File: config.mk
export PLATFORM = asap7
export DESIGN_NAME = mult16_seq_ctrl_flat
export DESIGN_NICKNAME = d
export VERILOG_FILES = /design/src/rtl/mult16_seq_ctrl_pkg.sv /design/src/rtl/mult16_seq_ctrl_if.sv /design/src/rtl/mult16_seq_ctrl_digit.sv /design/src/rtl/mult16_seq_ctrl.sv /design/src/flat_wrapper.sv
export SDC_FILE = /design/constraint.sdc
export NUM_CORES = 1
export LEC_CHECK = 0
export BUFFER_PORTS_ARGS = -buffer_cell BUFx2_ASAP7_75t_R
export CAP_MARGIN = 10
export CORE_MARGIN = 2
export CORE_UTILIZATION = 45
export CORNER = BC
export CTS_CLUSTER_SIZE = 10
export DETAILED_ROUTE_END_ITERATION = 12
export MAX_ROUTING_LAYER = M5
export SETUP_SLACK_MARGIN = 15.0
export SLEW_MARGIN = 20
export SYNTH_ARGS = -nofsm -noshare
export SYNTH_HDL_FRONTEND = slang
export SYNTH_SLANG_ARGS = --single-unit
File: constraint.sdc
# times in ps, capacitances in fF
create_clock -name clk -period 720 [get_ports clk]
set_input_delay 72 -clock clk [delete_from_list [all_inputs] [get_ports clk]]
set_output_delay 72 -clock clk [all_outputs]
set_load 2 [all_outputs]
File: src/rtl/mult16_seq_ctrl_pkg.sv
// mult16_seq_ctrl_pkg: shared state type, default sizes and step-count helper for the sequential multiplier
package mult16_seq_ctrl_pkg;
  typedef enum logic [1:0] {IDLE, CALC, DONE} mult_state_t;
  localparam int WIDTH_DEF = 16;
  localparam int DIGIT_DEF = 4;
  function automatic int nstep(input int width, input int digit);
    return (width / digit) * (width / digit);
  endfunction
endpackage

File: src/rtl/mult16_seq_ctrl_if.sv
// mult16_seq_ctrl_if: operand/product valid-ready bus of the sequential multiplier
interface mult16_seq_ctrl_if #(parameter int WIDTH = 16);
  logic               in_valid;
  logic               in_ready;
  logic [WIDTH-1:0]   a;
  logic [WIDTH-1:0]   b;
  logic               out_valid;
  logic               out_ready;
  logic [2*WIDTH-1:0] product;
  logic               busy;
  modport master (output in_valid, a, b, out_ready, input in_ready, out_valid, product, busy);
  modport slave  (input in_valid, a, b, out_ready, output in_ready, out_valid, product, busy);
endinterface

File: src/rtl/mult16_seq_ctrl_digit.sv
// mult16_seq_ctrl_digit: combinational DIGIT x DIGIT unsigned digit multiplier
module mult16_seq_ctrl_digit #(parameter int DIGIT = 4) (
  input  logic [DIGIT-1:0]   i_a,
  input  logic [DIGIT-1:0]   i_b,
  output logic [2*DIGIT-1:0] o_p
);
  assign o_p = (2*DIGIT)'(i_a) * (2*DIGIT)'(i_b);
endmodule

File: src/rtl/mult16_seq_ctrl.sv
// mult16_seq_ctrl: sequential unsigned multiplier walking all digit partial products through one shared digit multiplier
module mult16_seq_ctrl
  import mult16_seq_ctrl_pkg::*;
#(
  parameter int WIDTH = WIDTH_DEF,
  parameter int DIGIT = DIGIT_DEF
) (
  input logic             clk,
  input logic             rst,
  mult16_seq_ctrl_if.slave bus
);
  localparam int ND = WIDTH / DIGIT;
  localparam int CW = $clog2(ND);
  localparam int PW = 2 * WIDTH;
  localparam int SW = $clog2(PW);
  mult_state_t        r_state, w_next;
  logic [CW-1:0]      r_i, r_j;
  logic [WIDTH-1:0]   r_a, r_b;
  logic [PW-1:0]      r_acc;
  logic [2*DIGIT-1:0] w_pp;
  logic [SW-1:0]      w_sh;
  logic               w_jwrap, w_last, w_accept;
  assign w_jwrap  = r_j == CW'(ND - 1);
  assign w_last   = w_jwrap && (r_i == CW'(ND - 1));
  assign w_accept = (r_state == IDLE) && bus.in_valid;
  assign w_sh     = SW'(DIGIT * (int'(r_i) + int'(r_j)));
  mult16_seq_ctrl_digit #(.DIGIT(DIGIT)) u_digit (
    .i_a(r_a[r_i*DIGIT +: DIGIT]),
    .i_b(r_b[r_j*DIGIT +: DIGIT]),
    .o_p(w_pp)
  );
  always_ff @(posedge clk) begin
    if (rst) r_state <= IDLE;
    else     r_state <= w_next;
  end
  always_comb begin
    w_next = r_state == IDLE ? (bus.in_valid ? CALC : IDLE) :
             r_state == CALC ? (w_last ? DONE : CALC) :
                               (bus.out_ready ? IDLE : DONE);
  end
  always_comb begin
    bus.in_ready  = r_state == IDLE;
    bus.out_valid = r_state == DONE;
    bus.busy      = r_state != IDLE;
    bus.product   = r_state == DONE ? r_acc : '0;
  end
  // j is the fast digit index; i advances each time j wraps
  always_ff @(posedge clk) begin
    if (rst) begin
      r_a   <= '0;
      r_b   <= '0;
      r_acc <= '0;
      r_i   <= '0;
      r_j   <= '0;
    end else if (w_accept) begin
      r_a   <= bus.a;
      r_b   <= bus.b;
      r_acc <= '0;
      r_i   <= '0;
      r_j   <= '0;
    end else if (r_state == CALC) begin
      r_acc <= r_acc + (PW'(w_pp) << w_sh);
      r_j   <= w_jwrap ? '0 : r_j + 1'b1;
      if (w_jwrap) r_i <= w_last ? '0 : r_i + 1'b1;
    end
  end
endmodule

File: src/flat_wrapper.sv
// flat-port wrapper written by rule: the top's interface ports become plain ports
module mult16_seq_ctrl_flat import mult16_seq_ctrl_pkg::*;
#(
  parameter int WIDTH = WIDTH_DEF,
  parameter int DIGIT = DIGIT_DEF
)
  (clk, rst, bus_in_valid, bus_a, bus_b, bus_out_ready, bus_in_ready, bus_out_valid, bus_product, bus_busy);
  mult16_seq_ctrl_if #(.WIDTH(WIDTH)) bus_i ();
  input logic clk;
  input logic rst;
  input wire logic [$bits(bus_i.in_valid)-1:0] bus_in_valid;
  input wire logic [$bits(bus_i.a)-1:0] bus_a;
  input wire logic [$bits(bus_i.b)-1:0] bus_b;
  input wire logic [$bits(bus_i.out_ready)-1:0] bus_out_ready;
  output wire logic [$bits(bus_i.in_ready)-1:0] bus_in_ready;
  output wire logic [$bits(bus_i.out_valid)-1:0] bus_out_valid;
  output wire logic [$bits(bus_i.product)-1:0] bus_product;
  output wire logic [$bits(bus_i.busy)-1:0] bus_busy;
  assign bus_i.in_valid = bus_in_valid;
  assign bus_i.a = bus_a;
  assign bus_i.b = bus_b;
  assign bus_i.out_ready = bus_out_ready;
  assign bus_in_ready = bus_i.in_ready;
  assign bus_out_valid = bus_i.out_valid;
  assign bus_product = bus_i.product;
  assign bus_busy = bus_i.busy;
  mult16_seq_ctrl #(.WIDTH(WIDTH), .DIGIT(DIGIT)) u_core (.clk(clk), .rst(rst), .bus(bus_i));
endmodule
File: asap7_excerpts/config.mk
# From asap7/config.mk (excerpt)
# A value set with ?= is a default, which the design's own settings replace.
export DONT_USE_CELLS          = *x1p*_ASAP7* *xp*_ASAP7*
export DONT_USE_CELLS          += SDF* ICG*
export PLACE_DENSITY ?= 0.60
export MIN_ROUTING_LAYER       ?= M2
export MIN_CLK_ROUTING_LAYER   ?= M4
export MAX_ROUTING_LAYER       ?= M7
File: asap7_excerpts/tech.lef
# From asap7/lef/asap7_tech_1x_201209.lef (excerpt)
LAYER M1
  TYPE ROUTING ;
  DIRECTION VERTICAL ;
  PITCH 0.036 ;
  WIDTH 0.018 ;
END M1
LAYER M2
  TYPE ROUTING ;
  DIRECTION HORIZONTAL ;
  WIDTH 0.018 ;
  PITCH 0.045 0.036 ;
END M2
LAYER M3
  TYPE ROUTING ;
  DIRECTION VERTICAL ;
  PITCH 0.036 ;
  WIDTH 0.018 ;
END M3
LAYER M4
  TYPE ROUTING ;
  DIRECTION HORIZONTAL ;
  PITCH 0.048 ;
  WIDTH 0.024 ;
END M4
LAYER M5
  TYPE ROUTING ;
  DIRECTION VERTICAL ;
  PITCH 0.048 ;
  WIDTH 0.024 ;
END M5
LAYER M6
  TYPE ROUTING ;
  DIRECTION HORIZONTAL ;
  PITCH 0.064 ;
  WIDTH 0.032 ;
END M6
LAYER M7
  TYPE ROUTING ;
  DIRECTION VERTICAL ;
  PITCH 0.064 ;
  WIDTH 0.032 ;
  TYPE ROUTING ;
  DIRECTION VERTICAL ;
END M7
# From asap7/lef/asap7sc7p5t_28_R_1x_220121a.lef (excerpt)
SITE asap7sc7p5t
  CLASS CORE ;
  SIZE 0.054 BY 0.270 ;
END asap7sc7p5t
File: asap7_excerpts/setRC.tcl
# From asap7/setRC.tcl (excerpt)
# Resistance in kohm and capacitance in fF, per um of wire. Final timing uses extracted values instead.
set_layer_rc -layer M2 -resistance 4.62311E-02 -capacitance 1.84542E-01
set_layer_rc -layer M3 -resistance 3.63251E-02 -capacitance 1.53955E-01
set_layer_rc -layer M4 -resistance 2.03083E-02 -capacitance 1.89434E-01
set_layer_rc -layer M5 -resistance 1.93005E-02 -capacitance 1.71593E-01
set_layer_rc -layer M6 -resistance 1.18619E-02 -capacitance 1.76146E-01
set_layer_rc -layer M7 -resistance 1.25311E-02 -capacitance 1.47030E-01
set_wire_rc -signal -resistance 3.23151E-02 -capacitance 1.73323E-01
set_wire_rc -clock -resistance 5.13971E-02 -capacitance 1.44549E-01
File: asap7_excerpts/cells.lib
/* Excerpt of the cell library that the flow read, with its values unchanged. Cells: for some kinds
   of gate, the type with the most instances after synthesis (run 1). Some cells of the worst setup
   path after synthesis (run 1) are included. Some of that path's arcs have their delay table, with
   only the index points near the path's slews and loads. Where several tables fit an arc's edges,
   the slowest sets its delay; tables that set no delay on this path are left out. The other tables
   are samples, cut to their first index points. All files have the units and conditions of the
   first. Other cells, attributes and tables are omitted. */
/* asap7/lib/NLDM/asap7sc7p5t_AO_RVT_FF_nldm_211120.lib.gz */
library (asap7sc7p5t_AO_RVT_FF_nldm_211120) {
  delay_model : table_lookup;
  capacitive_load_unit (1,ff);
  leakage_power_unit : "1pW";
  time_unit : "1ps";
  voltage_unit : "1V";
  nom_temperature : 0;
  nom_voltage : 0.77;
  operating_conditions (PVT_0P77V_0C) {
    process : 1;
    temperature : 0;
    voltage : 0.77;
  }
  lu_table_template (delay_template_7x7_x1) {
    variable_1 : input_net_transition;
    variable_2 : total_output_net_capacitance;
  }
  cell (AO21x1_ASAP7_75t_R) {
    area : 0.08748;
    pin (Y) {
      direction : output;
      function : "(A1 * A2) + (B)";
      max_capacitance : 46.08;
      timing () {
        related_pin : "A1";
        timing_sense : positive_unate;
        timing_type : combinational;
        cell_fall (delay_template_7x7_x1) {
          index_1 ("10, 20");
          index_2 ("2.88, 5.76");
          values ( \
            "21.7202, 28.649", \
            "24.6215, 31.5558" \
          );
        }
      }
    }
    pin (A1) {
      direction : input;
      capacitance : 0.620008;
      rise_capacitance : 0.620008;
      fall_capacitance : 0.611597;
    }
    pin (A2) {
      direction : input;
      capacitance : 0.634173;
      rise_capacitance : 0.634173;
      fall_capacitance : 0.634001;
    }
    pin (B) {
      direction : input;
      capacitance : 0.634463;
      rise_capacitance : 0.626818;
      fall_capacitance : 0.634463;
    }
  }
}
/* asap7/lib/NLDM/asap7sc7p5t_INVBUF_RVT_FF_nldm_220122.lib.gz */
library (asap7sc7p5t_INVBUF_RVT_FF_nldm_211120) {
  lu_table_template (delay_template_7x7_x1) {
    variable_1 : input_net_transition;
    variable_2 : total_output_net_capacitance;
  }
  cell (BUFx6f_ASAP7_75t_R) {
    area : 0.1458;
    pin (Y) {
      direction : output;
      function : "A";
      max_capacitance : 184.32;
      timing () {
        related_pin : "A";
        timing_sense : positive_unate;
        timing_type : combinational;
        cell_fall (delay_template_7x7_x1) {
          index_1 ("20, 40, 80");
          index_2 ("5.76, 11.52");
          values ( \
            "18.0847, 20.795", \
            "22.59, 25.426", \
            "28.9333, 31.9833" \
          );
        }
      }
    }
    pin (A) {
      direction : input;
      capacitance : 1.33316;
      rise_capacitance : 1.33316;
      fall_capacitance : 1.32962;
    }
  }
}
/* asap7/lib/NLDM/asap7sc7p5t_OA_RVT_FF_nldm_211120.lib.gz */
library (asap7sc7p5t_OA_RVT_FF_nldm_211120) {
  lu_table_template (delay_template_7x7_x1) {
    variable_1 : input_net_transition;
    variable_2 : total_output_net_capacitance;
  }
  cell (OA211x2_ASAP7_75t_R) {
    area : 0.11664;
    leakage_power () {
      value : 109.87;
    }
    pin (Y) {
      direction : output;
      function : "(A1 * B * C) + (A2 * B * C)";
      max_capacitance : 92.16;
      timing () {
        related_pin : "B";
        timing_sense : positive_unate;
        timing_type : combinational;
        when : "(A1 * A2 * C)";
        cell_fall (delay_template_7x7_x1) {
          index_1 ("5, 10, 20");
          index_2 ("1.44, 2.88, 5.76");
          values ( \
            "25.5709, 28.4498, 33.0229", \
            "27.1545, 30.0301, 34.6137", \
            "30.2822, 33.1619, 37.7473" \
          );
        }
      }
    }
    pin (A1) {
      direction : input;
      capacitance : 0.541166;
      rise_capacitance : 0.536639;
      fall_capacitance : 0.541166;
    }
    pin (A2) {
      direction : input;
      capacitance : 0.570419;
      rise_capacitance : 0.570067;
      fall_capacitance : 0.570419;
    }
    pin (B) {
      direction : input;
      capacitance : 0.437017;
      rise_capacitance : 0.437017;
      fall_capacitance : 0.430291;
    }
    pin (C) {
      direction : input;
      capacitance : 0.447261;
      rise_capacitance : 0.447261;
      fall_capacitance : 0.439142;
    }
  }
}
/* asap7/lib/NLDM/asap7sc7p5t_SIMPLE_RVT_FF_nldm_211120.lib.gz */
library (asap7sc7p5t_SIMPLE_RVT_FF_nldm_250407) {
  lu_table_template (delay_template_7x7) {
    variable_1 : input_net_transition;
    variable_2 : total_output_net_capacitance;
  }
  cell (AND2x2_ASAP7_75t_R) {
    area : 0.08748;
    cell_leakage_power : 91.3895;
    leakage_power () {
      value : 91.3895;
    }
    pin (Y) {
      direction : output;
      function : "(A * B)";
      max_capacitance : 92.16;
    }
    pin (A) {
      direction : input;
      capacitance : 0.565527;
      rise_capacitance : 0.565527;
      fall_capacitance : 0.554236;
    }
    pin (B) {
      direction : input;
      capacitance : 0.577011;
      rise_capacitance : 0.576139;
      fall_capacitance : 0.577011;
    }
  }
  cell (FAx1_ASAP7_75t_R) {
    area : 0.20412;
    pin (CON) {
      direction : output;
      function : "(!A * !B) + (!A * !CI) + (!B * !CI)";
      max_capacitance : 46.08;
    }
    pin (SN) {
      direction : output;
      function : "(A * B * !CI) + (A * !B * CI) + (!A * B * CI) + (!A * !B * !CI)";
      max_capacitance : 46.08;
      timing () {
        related_pin : "CI";
        timing_sense : non_unate;
        timing_type : combinational;
        cell_rise (delay_template_7x7) {
          index_1 ("5, 10");
          index_2 ("1.44, 2.88");
          values ( \
            "34.1257, 51.5621", \
            "35.5693, 53.0608" \
          );
        }
      }
    }
    pin (A) {
      direction : input;
      capacitance : 2.04328;
      rise_capacitance : 2.04328;
      fall_capacitance : 2.0414;
    }
    pin (B) {
      direction : input;
      capacitance : 2.24198;
      rise_capacitance : 2.23871;
      fall_capacitance : 2.24198;
    }
    pin (CI) {
      direction : input;
      capacitance : 1.65129;
      rise_capacitance : 1.64904;
      fall_capacitance : 1.65129;
    }
  }
  cell (NAND2x1_ASAP7_75t_R) {
    area : 0.08748;
    cell_leakage_power : 73.0228;
    leakage_power () {
      value : 73.0228;
    }
    pin (Y) {
      direction : output;
      function : "(!A) + (!B)";
      max_capacitance : 46.08;
    }
    pin (A) {
      direction : input;
      capacitance : 1.07898;
      rise_capacitance : 1.07898;
      fall_capacitance : 1.04531;
    }
    pin (B) {
      direction : input;
      capacitance : 1.08055;
      rise_capacitance : 1.07894;
      fall_capacitance : 1.08055;
    }
  }
  cell (OR3x1_ASAP7_75t_R) {
    area : 0.08748;
    pin (Y) {
      direction : output;
      function : "(A) + (B) + (C)";
      max_capacitance : 46.08;
      timing () {
        related_pin : "C";
        timing_sense : positive_unate;
        timing_type : combinational;
        cell_fall (delay_template_7x7) {
          index_1 ("5, 10, 20");
          index_2 ("1.44, 2.88");
          values ( \
            "22.3152, 26.5745", \
            "23.1986, 27.4568", \
            "24.8895, 29.1497" \
          );
        }
      }
    }
    pin (A) {
      direction : input;
      capacitance : 0.653695;
      rise_capacitance : 0.653695;
      fall_capacitance : 0.652467;
    }
    pin (B) {
      direction : input;
      capacitance : 0.613187;
      rise_capacitance : 0.60146;
      fall_capacitance : 0.613187;
    }
    pin (C) {
      direction : input;
      capacitance : 0.646268;
      rise_capacitance : 0.633163;
      fall_capacitance : 0.646268;
    }
  }
  cell (XOR2x2_ASAP7_75t_R) {
    area : 0.16038;
    pin (Y) {
      direction : output;
      function : "(A * !B) + (!A * B)";
      max_capacitance : 92.16;
      timing () {
        related_pin : "A";
        timing_sense : non_unate;
        timing_type : combinational;
        cell_rise (delay_template_7x7) {
          index_1 ("10, 20");
          index_2 ("1.44, 2.88");
          values ( \
            "24.9618, 27.5928", \
            "27.5547, 30.1879" \
          );
        }
      }
    }
    pin (A) {
      direction : input;
      capacitance : 0.995826;
      rise_capacitance : 0.918719;
      fall_capacitance : 0.995826;
    }
    pin (B) {
      direction : input;
      capacitance : 1.08174;
      rise_capacitance : 1.08174;
      fall_capacitance : 1.0752;
    }
  }
}
/* asap7/lib/NLDM/asap7sc7p5t_SEQ_RVT_FF_nldm_220123.lib */
library (asap7sc7p5t_SEQ_RVT_FF_nldm_220123) {
  power_lut_template (passive_power_template_7x1) {
    variable_1 : input_transition_time;
  }
  cell (DFFHQNx1_ASAP7_75t_R) {
    area : 0.2916;
    leakage_power () {
      value : 150.698;
    }
    pin (QN) {
      direction : output;
      function : "IQN";
      max_capacitance : 46.08;
    }
    pin (CLK) {
      direction : input;
      capacitance : 0.52201;
      rise_capacitance : 0.517449;
      fall_capacitance : 0.52201;
      internal_power () {
        when : "(!D * !QN)";
        fall_power (passive_power_template_7x1) {
          index_1 ("5, 10, 20");
          values ( \
            "0.729938, 0.724046, 0.718802" \
          );
        }
      }
    }
    pin (D) {
      direction : input;
      capacitance : 0.62135;
      rise_capacitance : 0.62135;
      fall_capacitance : 0.619256;
    }
    ff (IQN,IQNN) {
      clocked_on : "CLK";
      next_state : "!D";
    }
  }
}
Word level (Yosys, flattened, before mapping)
Index checks and enable logic that the tools add are counted.
- register bits: 70
- bits in latches: 0
- memory bits (read-only): 0
- memory bits (writable): 0
- memories kept: 0
- input port bits: 36
- bitwise logic cells: 0
- reduce and logical (&&, ||, !) cells: 6
- equal/unequal tests: 4
- shifts and indexed selects: 3
- div/mod/pow operators: 0
- multiply operators: 1
- order comparisons: 0
- mux-type cells: 8
- add/subtract/negate cells: 4
- operators by type and width (operator ; number):
    $add 32x32->32 ; 1
    $mux 32 ; 1
    $shiftx 16x5->4 ; 2
    $shl 8x5->32 ; 1
    $mux 2 ; 6
    $mul 4x4->8 ; 1
    $eq 2x2->1 const B ; 3
    $add 2x1->2 const B ; 2
    $add 2x2->3 ; 1
    $eq 2x1->1 const B ; 1
    $logic_and 1x1->1 ; 2
    $logic_not 2->1 ; 1
    $reduce_and 2->1 ; 1
    $reduce_bool 2->1 ; 1
    $reduce_or 2->1 ; 1
    $mux 1 ; 1

Longest topological paths before layout
Gate-level depths: netlist (run 1).
- depth in word-level cells: 5
- mapped depth: 24

Hierarchy
A second synthesis (run 1) with hierarchy kept.
- cell total of the unflattened synthesis: 963
- area total of the unflattened synthesis: 109.744 um^2
- modules (own cells, without submodules) (module ; area an instance (um^2) ; seq. area each (um^2) ; cells each ; instances):
    mult16_seq_ctrl ; 101.214 ; 20.412 ; 887 ; 1
    mult16_seq_ctrl_digit ; 8.529 ; 0.000 ; 76 ; 1

Worst setup path after synthesis (run 1)
No wires, ideal clock.
- path kind: reg2reg
- start: reg u_core.r_j[1]
- end: reg u_core.r_acc[24]
- data arrival time: 600.8 ps
- data required time: 709.7 ps
- path slack: 108.9 ps
- clock period less this slack: 611.1 ps
- stages on the path, launching flop included: 25
- cells stage by stage: DFFHQNx1 > BUFx6f > AND2x2 > AO211x2 > AO22x1 > XOR2x2 > XNOR2x2 > FAx1 > INVx1 > FAx1 > XNOR2x2 > INVx1 > AND3x1 > OAI21x1 > AND4x1 > AO21x1 > MAJx2 > MAJx2 > OR3x1 > AOI221x1 > OAI21x1 > OA211x2 > OR3x1 > OA211x2 > OR4x1
- longest elaborated chain between the ends: 4
- elaborated cells between the ends (all ways): 5
- those cells by class: add/sub (2); mul (1); shift (2)
- ends and longest elaborated chain (what ; line ; RTL):
    start: declaration ; mult16_seq_ctrl.sv:17 ; logic [CW-1:0] r_i, r_j;
    start signal: assignment ; mult16_seq_ctrl.sv:63 ; r_j <= w_jwrap ? '0 : r_j + 1'b1;
    $shiftx 16x5->4 ; mult16_seq_ctrl.sv:29 ; .i_b(r_b[r_j*DIGIT +: DIGIT]),
    $mul 4x4->8 ; mult16_seq_ctrl_digit.sv:7 ; assign o_p = (2*DIGIT)'(i_a) * (2*DIGIT)'(i_b);
    $shl 8x5->32 (*) ; mult16_seq_ctrl.sv:62 ; r_acc <= r_acc + (PW'(w_pp) << w_sh);
    $add 32x32->32 (*) ; mult16_seq_ctrl.sv:62 ;
    end signal: assignment ; mult16_seq_ctrl.sv:62 ;
    end: declaration ; mult16_seq_ctrl.sv:19 ; logic [PW-1:0] r_acc;
Every way passes the cells marked *; elsewhere a longest branch is shown, timed or not.
A chain may end at the register's enable or synchronous reset.

Final worst setup path (run 1)
- start: reg u_core.r_j[1]
- end: reg u_core.r_acc[19]
The elaborated chain is that of the path after synthesis.

Use of the excerpt's cells after synthesis (run 1)
- instances and area (library cell ; number ; total area (um^2)):
    NAND2x1 ; 81 ; 7.086
    AND2x2 ; 71 ; 6.211
    DFFHQNx1 ; 70 ; 20.412
    OA211x2 ; 61 ; 7.115
    OR3x1 ; 61 ; 5.336
    AO21x1 ; 52 ; 4.549
    XOR2x2 ; 13 ; 2.085
    FAx1 ; 7 ; 1.429
    BUFx6f ; 5 ; 0.729
    types not in the excerpt (37) ; 536 ; 60.988
    all cells ; 957 ; 115.940

Slew, load and delay along the worst setup path after synthesis (run 1)
No wires, ideal clock.
- path kind: reg2reg
- clock arrival at the launching flip-flop: 0.0 ps
- arcs (library cell ; timing arc ; edges ; slew at the input (ps) ; load capacitance (fF) ; cell delay (ps)):
    DFFHQNx1 ; CLK->QN ; rise->fall ; 0.0 ; 6.44 ; 50.6
    BUFx6f ; A->Y ; fall->fall ; 41.3 ; 6.40 ; 23.1
    AND2x2 ; A->Y ; fall->fall ; 10.1 ; 0.90 ; 15.7
    AO211x2 ; B->Y ; fall->fall ; 6.1 ; 5.17 ; 23.0
    AO22x1 ; B1->Y ; fall->fall ; 17.1 ; 2.21 ; 26.0
    XOR2x2 ; A->Y ; fall->rise ; 15.2 ; 1.01 ; 25.5
    XNOR2x2 ; B->Y ; rise->fall ; 7.9 ; 1.65 ; 25.6
    FAx1 ; CI->SN ; fall->rise ; 9.2 ; 1.96 ; 41.7
    INVx1 ; A->Y ; rise->fall ; 45.8 ; 1.65 ; 14.4
    FAx1 ; CI->CON ; fall->rise ; 18.0 ; 2.31 ; 25.9
    XNOR2x2 ; A->Y ; rise->fall ; 42.3 ; 3.72 ; 35.5
    INVx1 ; A->Y ; fall->rise ; 14.7 ; 1.19 ; 9.2
    AND3x1 ; C->Y ; rise->rise ; 11.3 ; 2.32 ; 23.3
    OAI21x1 ; A1->Y ; rise->fall ; 18.9 ; 0.62 ; 7.2
    AND4x1 ; D->Y ; fall->fall ; 9.4 ; 3.46 ; 20.4
    AO21x1 ; A1->Y ; fall->fall ; 19.2 ; 3.25 ; 25.3
    MAJx2 ; C->Y ; fall->fall ; 19.3 ; 1.08 ; 22.5
    MAJx2 ; C->Y ; fall->fall ; 8.5 ; 1.61 ; 20.7
    OR3x1 ; B->Y ; fall->fall ; 9.8 ; 1.53 ; 23.1
    AOI221x1 ; B1->Y ; fall->rise ; 12.6 ; 4.21 ; 24.7
    OAI21x1 ; A1->Y ; rise->fall ; 43.6 ; 1.96 ; 13.1
    OA211x2 ; B->Y ; fall->fall ; 17.5 ; 1.56 ; 29.7
    OR3x1 ; C->Y ; fall->fall ; 11.6 ; 1.68 ; 24.2
    OA211x2 ; C->Y ; fall->fall ; 13.3 ; 0.66 ; 28.2
    OR4x1 ; A->Y ; fall->fall ; 9.3 ; 0.62 ; 22.2
- data arrival time: 600.8 ps
- data required time: 709.7 ps
- path slack: 108.9 ps

==> flow_metrics.tcl, run 1 <==
set metrics [dict create \
    routed_wl_mm 3.16 \
    portBuffers 70 \
    hold_class "primary input to register" \
    clock_sinks 70 \
    m2_length_mm 1.24 \
    wl_m3_mm 1.52 \
    period_share 0.937 \
    cts_tree "done" \
    yosys_warnings 1 \
    tightest_slew_ps 229 \
    crit_arrival_ps 717 \
    timing.final.crit_period_ps 675 \
    slew_headroom 0.285 \
    hp-start "bus_out_ready" \
    layout.cells.most_common "NAND2x1" \
    powerDensity_mw_per_mm2 3300 \
    dp_hpwl_mm 2.45 \
    grt_max_degree 65 \
    crit_fanout 14 \
    path_class "register to register" \
    mostFrequentLayoutCells "80 x NAND2x1, 71 x AND2x2, 70 x BUFx2, 69 x DFFHQNx1" \
    holdPathEnd "u_core.r_state[1]$_SDFF_PP0_" \
    cp.required_ps 762 \
    reg2reg_depth 23 \
    r2r_slack_ps 45 \
    critical_path.cell_chain "INVx3 > AO211x2 > AO22x1 > XOR2x2 > XNOR2x2 > FAx1 > INVx1 > FAx1 > XNOR2x2 > INVx1 > AND3x1 > OAI21x1 > AND4x1 > AO21x1 > MAJx2 > OR4x1 > OA211x2 > AO21x1 > AO21x1 > OA21x2 > XNOR2x2 > OR4x1 > NAND2x1" \
    worst_setup_path_end_kind "register" \
    overflow 0 \
    clock_latency_ps 51 \
    syn_area_per_cell_um2 0.121 \
    cts-buffers-inserted 9 \
    ios 71 \
    syn_to_final_growth_pct 6.26 \
    multiInputGateArea_um2 88.7 \
    syn_inst 957 \
    cp-start-kind "register" \
    grt_first_pass_wirelength_mm 4.72 \
    die_h_um 20.1 \
    place.gp.congestion 0.669 \
    grtUsageTotal 0.119 \
    drt_iter0_drc 241 \
    via_per_inst 8.40 \
    leakage_uw 0.0848 \
    diodes 0 \
    fin_nets 1029 \
    tns_ps 0 \
    cpMaxStageDelayCell "FAx1" \
    syn_area_um2 116 \
    report.final.slew_viol_count 0 \
    outcome "completed" \
    yosysSeqAreaShare 0.176 \
    wl_m4_um 292 \
    ys_async_sr_fraction 0 \
    initial_core_util 0.463 \
    preCtsSetupSlack_ps 37.6 \
    drive_above_1_share 0.425 \
    num_rows 58 \
    critical_path.top_delay_family "compound AO/OA/AOI/OAI gates" \
    r2r-end "u_core.r_acc[19]$_SDFFE_PP0P_" \
    drcViolationCount 0 \
    vias 9296 \
    rsz0062_at_grt "no" \
    vdd_drop_max_uv 1450 \
    ys_seq_elements 70 \
    syn_nets 1000 \
    fillers 1368 \
    register_area_um2 20.4 \
    hold_buffers 0 \
    cap_violations 0 \
    htreeDepth 3 \
    clk_pin_slew_ps 26 \
    path_buf_inv 3 \
    grt_pass1_vias 8104 \
    max_freq_ghz 1.48 \
    crit_path_start "u_core.r_j[1]$_SDFFE_PP0P_" \
    die_area_um2 402 \
    core_um2 250 \
    r2r_start "u_core.r_j[1]$_SDFFE_PP0P_" \
    setup_violations 0 \
    antenna_left 0 \
    chipWidth_um 20.1 \
    synth_cell_types 46 \
    skew_ps 5.20 \
    cts-root-buf "BUFx4" \
    first_pass_iters 4 \
    hold_path_depth 3 \
    final-hold-violation-count 0 \
    synthFlopType "DFFHQNx1" \
    wire_per_inst_um 2.85 \
    clockBufferDepth 2 \
    max_stage_delay_ps 74 \
    setup_ws_ps 45.3 \
]
[tightest hold or removal path, delay by kind of cell]
| kind | cells | cell delay [ps] |
|---|---|---|
| AOI/OAI and AO/OA | 1 | 5 |
| buffers and inverters | 1 | 10 |
| and+or+nand+nor | 1 | 13 |
[what timing repair did]
| action | 4_1_cts | 5_1_grt |
|---|---|---|
| setup buffers | 0 | 0 |
| endpoints found under the setup margin | 0 | 1 |
| endpoints found under the hold margin | 0 | 0 |
| gates resized for setup | 0 | 1 |
[Yosys cell counts (all sizes together) (12+ instances only)]
library cell	count	share of area
AO21	52	0.039
BUF	59	0.040
AO211	23	0.046
AND2	72	0.055
XNOR2	51	0.071
XOR2	13	0.018
NOR3	12	0.017
NOR2	39	0.029
MAJ	19	0.022
OR2	27	0.020
AND4	15	0.013
OA211	61	0.061
AND3	61	0.046
DFFHQN	70	0.18
INV	50	0.019
OA21	36	0.032
NAND2	81	0.061
AOI21	23	0.023
OR4	20	0.018
AOI22	13	0.016
OAI21	18	0.018
OR3	61	0.046
AO22	13	0.015
[layout make-up]
type,count,share of cell area
multi-input combinational,778,0.720
sequential,70,0.166
timing repair buffer,77,0.0464
tap,116,0.0275
inverter,50,0.0181
clock inverter,6,0.0114
clock buffer,10,0.0110
[power breakdown]
part	total (uW)	internal, uW	switching (uW)
clock network	134	58.3	76.0
logic	107	48.4	58.6
registers	165	156	9.37
[metal layers]
| layer | vias up | part of all wire | track usage |
|---|---|---|---|
| M6 | 0 | 0 | - |
| M5 | 0 | 0.031 | 0.0231 |
| M1 | 3532 | - | - |
| M3 | 523 | 0.48 | 0.184 |
| M2 | 5180 | 0.39 | 0.214 |
| M4 | 61 | 0.092 | 0.0239 |
| M7 | - | 0 | - |
[through the flow]
stage	instance area, um2	hold slack [ps]	instances	total power [uW]	util
finish	123	35.2	1107	407	0.492
global route	123	33.6	1107	418	0.492
CTS	123	33.7	1107	408	0.492
floorplan	116	46.6	957	262	-
detailed placement	120	52.2	1091	278	0.481
global placement	120	52.3	1091	278	0.481
[kinds of logic after synthesis]
group                      synth area share
xor gates and xnor gates             0.0885
adders and majority gates            0.0338
AOI/OAI and AO/OA                     0.315
buffers and inverters                0.0595
and+or+nand+nor                       0.327
DFF                                   0.176
[sequential cells by signal, summed over array words and instances, names as in the netlist]
register	count
u_core.r_acc	32
u_core.r_b	16
u_core.r_j	2
u_core.r_state	2
u_core.r_i	2
u_core.r_a	16
[worst max path at each step]
stage	endpoint	slack, ps	cells past startpoint
2_1_floorplan	u_core.r_acc[24]$_SDFFE_PP0P_	109	24
3_3_place_gp	u_core.r_acc[19]$_SDFFE_PP0P_	47	22
3_5_place_dp	u_core.r_acc[24]$_SDFFE_PP0P_	38	23
4_1_cts	u_core.r_acc[19]$_SDFFE_PP0P_	38	23
5_1_grt	u_core.r_acc[19]$_SDFFE_PP0P_	28	23
6_report	u_core.r_acc[19]$_SDFFE_PP0P_	45	23
No activity file was read; power rests on OpenSTA's default activity.
==> run 2, diff against run 1 <==
--- a/config.mk
+++ b/config.mk
@@ -12,7 +12,6 @@
 export CORNER = BC
 export CTS_CLUSTER_SIZE = 10
 export DETAILED_ROUTE_END_ITERATION = 12
-export MAX_ROUTING_LAYER = M5
 export SETUP_SLACK_MARGIN = 15.0
 export SLEW_MARGIN = 20
 export SYNTH_ARGS = -nofsm -noshare
==> flow_metrics.tcl, run 2 (synthesis results as in run 1) <==
set metrics [dict create \
    post_cts_resized 0 \
    period_share 0.933 \
    final_core_utilization 0.492 \
    p_switching_uw 141 \
    cts_tree "done" \
    cap_violations 0 \
    clock_latency_ps 52 \
    grt_use_m2 0.204 \
    netSwitchingFraction 0.350 \
    die_h_um 20.1 \
    hold_class "primary input to register" \
    worst_setup_path_end_kind "register" \
    first_pass_iters 4 \
    tns_ps 0 \
    overflow 0 \
    cell_internal_pwr_uw 261 \
    core_um2 250 \
    portBuffers 70 \
    drt_iter0_drc 201 \
    hp-start "bus_out_ready" \
    cts-root-buf "BUFx4" \
    initial_core_util 0.463 \
    hold_path_depth 3 \
    r2r_start "u_core.r_j[1]$_SDFFE_PP0P_" \
    setup_violations 0 \
    place.gp.congestion 0.600 \
    ios 71 \
    clk_pin_slew_ps 26 \
    grtUsageTotal 0.0905 \
    skew_ps 5.57 \
    cp-start-kind "register" \
    timing.final.crit_period_ps 671 \
    leakage_uw 0.0847 \
    critical_path.top_delay_family "compound AO/OA/AOI/OAI gates" \
    cts-buffers-inserted 9 \
    tightest_slew_ps 231 \
    power_frac_clock 0.321 \
    cp.required_ps 762 \
    layout.cells.most_common "NAND2x1" \
    wire_per_inst_um 2.84 \
    final-hold-violation-count 0 \
    postPlaceCellArea_um2 121 \
    post_cts.repair.setup_buffers 0 \
    dp_hpwl_mm 2.43 \
    report.final.slew_viol_count 0 \
    largest_register "u_core.r_acc" \
    reg_top3 "u_core.r_acc (32), u_core.r_a (16), u_core.r_b (16)" \
    slew_headroom 0.278 \
    drive_above_1_share 0.424 \
    path_depth 23 \
    max_freq_ghz 1.49 \
    crit_arrival_ps 714 \
    via_per_inst 8.46 \
    grt.busiest_layer "M2" \
    vdd_drop_max_uv 1330 \
    fin_nets 1030 \
    p_comb_frac 0.267 \
    powerDensity_mw_per_mm2 3260 \
    routed_wl_mm 3.15 \
    max_stage_delay_ps 74 \
    grt_max_degree 65 \
    clockBufferDepth 2 \
    crit_fanout 8 \
    path_buf_inv 3 \
    grt_first_pass_wirelength_mm 4.66 \
    setup_ws_ps 48.6 \
    hold_buffers 0 \
    antenna_left 0 \
    grt_pass1_vias 8182 \
    grtUsagem4 0.0299 \
    preCtsSetupSlack_ps 52.2 \
    outcome "completed" \
    grt_use_m3 0.188 \
    num_rows 58 \
    crit_path_start "u_core.r_j[1]$_SDFFE_PP0P_" \
    path_class "register to register" \
    mostFrequentLayoutCells "80 x NAND2x1, 71 x AND2x2, 70 x BUFx2, 70 x DFFHQNx1" \
    largest_register_ffs 32 \
    htreeDepth 3 \
    vias 9369 \
    syn_to_final_growth_pct 6.25 \
    cpMaxStageDelayCell "FAx1" \
    critical_path.cell_chain "BUFx3 > AND2x2 > AO211x2 > AO22x1 > XOR2x2 > XNOR2x2 > FAx1 > INVx1 > FAx1 > XNOR2x2 > INVx1 > OR5x1 > AND4x1 > AO21x1 > MAJx2 > OR4x1 > OA211x2 > AO21x1 > AO21x1 > OA21x2 > XNOR2x2 > OR4x1 > NAND2x1" \
    diodes 0 \
    p_seq_frac 0.412 \
    die_area_um2 402 \
    drcViolationCount 0 \
    rsz0062_at_grt "no" \
    clock_sinks 70 \
    chipWidth_um 20.1 \
    design_area_um2 123 \
    reg2reg_depth 23 \
]
==> run 2: changes by cell type in the layout (fill, tap and decap cells not counted), sizes merged <==
cell / change
BUF: +1
==> run 2: routing by layer <==
metal  vias to the layer above  routed length [um]  share of wire
M3                         522                1560           0.50
M4                          55                 300          0.095
M6                           0                   0              0
M2                        5258                1230           0.39
M1                        3534                   -              -
M7                           -                   0              0
M5                           0                  59          0.019
==> run 2: worst paths after layout <==
check	slack, ps	end
min	35	u_core.r_state[1]$_SDFF_PP0_
min reg2reg	54	u_core.r_acc[31]$_SDFFE_PP0P_
max	49	u_core.r_acc[19]$_SDFFE_PP0P_
max reg2reg	49	u_core.r_acc[19]$_SDFFE_PP0P_
==> run 2: through the flow <==
stage | cells | total power, uW | hold slack [ps]
5_1_grt | 1108 | 412 | 31.8
6_report | 1108 | 402 | 34.6
2_1_floorplan | 957 | 262 | 46.6
4_1_cts | 1108 | 402 | 33.6
3_3_place_gp | 1092 | 278 | 52.3
3_5_place_dp | 1092 | 278 | 51.2
==> run 2: cell type report <==
cell class / count / area [um2]
multi-input combinational: 778 / 88.7
inverter: 50 / 2.23
timing repair buffer: 78 / 5.80
clock buffer: 10 / 1.36
tap: 116 / 3.38
sequential: 70 / 20.4
fill: 1382 / 127
clock inverter: 6 / 1.31
==> run 2: power by group through the flow <==
stage	Combinational, uW	Clock, uW	Sequential [uW]
floorplan	93.9	0	168
global placement	106	0	171
detailed placement	106	0	171
CTS	107	130	166
global route	111	135	166
finish	107	129	166
==> run 2: worst reg2reg max path, stage delays in order (launching register included) <==
cell	delay, ps
DFFHQNx1	58
BUFx3	28
AND2x2	18
AO211x2	24
AO22x1	29
XOR2x2	26
XNOR2x2	26
FAx1	74
INVx1	18
FAx1	24
XNOR2x2	30
INVx1	10
OR5x1	33
AND4x1	22
AO21x1	28
MAJx2	30
OR4x1	27
OA211x2	28
AO21x1	28
AO21x1	27
OA21x2	19
XNOR2x2	20
OR4x1	28
NAND2x1	8
==> run 3, diff against run 2 <==
--- a/config.mk
+++ b/config.mk
@@ -8,10 +8,11 @@
 export BUFFER_PORTS_ARGS = -buffer_cell BUFx2_ASAP7_75t_R
 export CAP_MARGIN = 10
 export CORE_MARGIN = 2
-export CORE_UTILIZATION = 45
+export CORE_UTILIZATION = 48
 export CORNER = BC
 export CTS_CLUSTER_SIZE = 10
 export DETAILED_ROUTE_END_ITERATION = 12
+export PLACE_DENSITY = 0.68
 export SETUP_SLACK_MARGIN = 15.0
 export SLEW_MARGIN = 20
 export SYNTH_ARGS = -nofsm -noshare
==> flow_metrics.tcl, run 3 (synthesis results as in run 1) <==
set metrics [dict create \
    r2r_start "u_core.r_j[1]$_SDFFE_PP0P_" \
    clock_latency_ps 52 \
    ios 71 \
    slew_headroom 0.221 \
    clockBufferDepth 2 \
    max_freq_ghz 1.48 \
    leakage_uw 0.0842 \
    post_cts_resized 0 \
    reg2reg_depth 23 \
    skew_ps 5.80 \
    critical_path.cell_chain "INVx3 > AO211x2 > AO22x1 > XOR2x2 > XNOR2x2 > FAx1 > INVx1 > FAx1 > XNOR2x2 > INVx1 > AND3x1 > OAI21x1 > AND4x1 > AO21x1 > MAJx2 > OR4x1 > OA211x2 > AO21x1 > AO21x1 > OA21x2 > XNOR2x2 > OR4x1 > NAND2x1" \
    hold_class "primary input to register" \
    path_depth 23 \
    die_h_um 19.5 \
    num_rows 56 \
    worst_setup_path_end_kind "register" \
    diodes 0 \
    syn_to_final_growth_pct 5.70 \
    cap_violations 0 \
    first_pass_iters 6 \
    largest_register "u_core.r_acc" \
    initial_core_util 0.497 \
    p_switching_uw 144 \
    critical_path.top_delay_family "compound AO/OA/AOI/OAI gates" \
    place.gp.congestion 0.610 \
    rsz0062_at_grt "no" \
    period_share 0.939 \
    drcViolationCount 0 \
    powerDensity_mw_per_mm2 3170 \
    power_frac_clock 0.301 \
    vias 9439 \
    final-hold-violation-count 0 \
    drt_iter0_drc 284 \
    cpMaxStageDelayCell "FAx1" \
    post_cts.repair.setup_buffers 0 \
    antenna_left 0 \
    grt_max_degree 65 \
    outcome "completed" \
    htreeDepth 3 \
    crit_arrival_ps 717 \
    vdd_drop_max_uv 1510 \
    tns_ps 0 \
    hold_path_depth 3 \
    wire_per_inst_um 2.77 \
    crit_fanout 14 \
    clk_pin_slew_ps 24 \
    report.final.slew_viol_count 0 \
    drive_above_1_share 0.424 \
    dp_hpwl_mm 2.35 \
    grtUsageTotal 0.0920 \
    crit_path_start "u_core.r_j[1]$_SDFFE_PP0P_" \
    reg_top3 "u_core.r_acc (32), u_core.r_a (16), u_core.r_b (16)" \
    mostFrequentLayoutCells "80 x NAND2x1, 71 x AND2x2, 70 x BUFx2, 69 x DFFHQNx1" \
    cts-buffers-inserted 9 \
    cell_internal_pwr_uw 245 \
    cts_tree "done" \
    routed_wl_mm 3.05 \
    cts-root-buf "BUFx4" \
    p_seq_frac 0.425 \
    chipWidth_um 19.5 \
    layout.cells.most_common "NAND2x1" \
    via_per_inst 8.57 \
    hp-start "bus_out_ready" \
    final_core_utilization 0.525 \
    path_buf_inv 3 \
    max_stage_delay_ps 74 \
    path_class "register to register" \
    cp.required_ps 761 \
    cp-start-kind "register" \
    overflow 0 \
    hold_buffers 0 \
    die_area_um2 382 \
    p_comb_frac 0.274 \
    timing.final.crit_period_ps 676 \
    clock_sinks 70 \
    setup_violations 0 \
    fin_nets 1027 \
    core_um2 234 \
    grt_first_pass_wirelength_mm 4.54 \
    grt_pass1_vias 8055 \
    largest_register_ffs 32 \
    tightest_slew_ps 249 \
    placed_cells 1085 \
    stdcell_count 1101 \
    portBuffers 70 \
    netSwitchingFraction 0.371 \
]
[run 3: cell types whose count changed in the layout (fill, tap and decap cells not counted)]
cell / change
DFFHQNx1: -1
CKINVDCx8: +1
DFFHQNx2: +1
BUFx24: -1
BUFx3: -3
CKINVDCx5p33: -1
INVx6: +2
INVx3: -1
[run 3: final timing paths]
| path | endpoint | slack [ps] |
|---|---|---|
| worst min-delay path | u_core.r_state[1]$_SDFF_PP0_ | 35 |
| worst max-delay path | u_core.r_acc[19]$_SDFFE_PP0P_ | 44 |
| worst min register to register | u_core.r_acc[31]$_SDFFE_PP0P_ | 53 |
| worst max register to register | u_core.r_acc[19]$_SDFFE_PP0P_ | 44 |
[run 3: stage by stage]
| step | power [uW] | worst slack, ps | hold WS, ps | instance area, um2 |
|---|---|---|---|---|
| detailed placement | 276 | 38.8 | 50.0 | 120 |
| global route | 398 | 28.0 | 32.8 | 123 |
| floorplan | 262 | 109 | 46.6 | 116 |
| finish | 389 | 44.1 | 34.8 | 123 |
| global placement | 276 | 49.9 | 51.2 | 120 |
| CTS | 388 | 37.3 | 34.5 | 123 |
[run 3: area by class of cell]
cell class | count | area, um2
inverters | 50 | 2.23
flip-flops and latches | 70 | 20.4
clock inverters | 7 | 1.47
fillers | 1280 | 111
multi-input cells | 778 | 88.7
well taps | 112 | 3.27
repair buffers | 75 | 5.54
clock buffers | 9 | 0.919
[run 3: power groups by stage]
stage	clock network [uW]	logic, uW	registers (uW)
2_1_floorplan	0	93.9	168
3_3_place_gp	0	105	171
3_5_place_dp	0	105	171
4_1_cts	117	106	166
5_1_grt	122	110	166
6_report	117	106	166
[run 3: layer usage]
metal  wire length (um)  global-route usage  part of all wire
M2                 1190               0.216              0.39
M3                 1480               0.186              0.48
M4                  314              0.0236              0.10
M5                   62              0.0181             0.020
M6                    0                   0                 0
M7                    0                   0                 0
[run 3: worst register-to-register path: cells and delay by family, from the launching register on]
| family | cells | stage delay (ps) |
|---|---|---|
| xor gates and xnor gates | 4 | 103 |
| AOI/OAI and AO/OA | 8 | 203 |
| adders and majority gates | 3 | 128 |
| buffers and inverters | 3 | 56 |
| and+or+nand+nor | 5 | 110 |
| DFF | 1 | 66 |
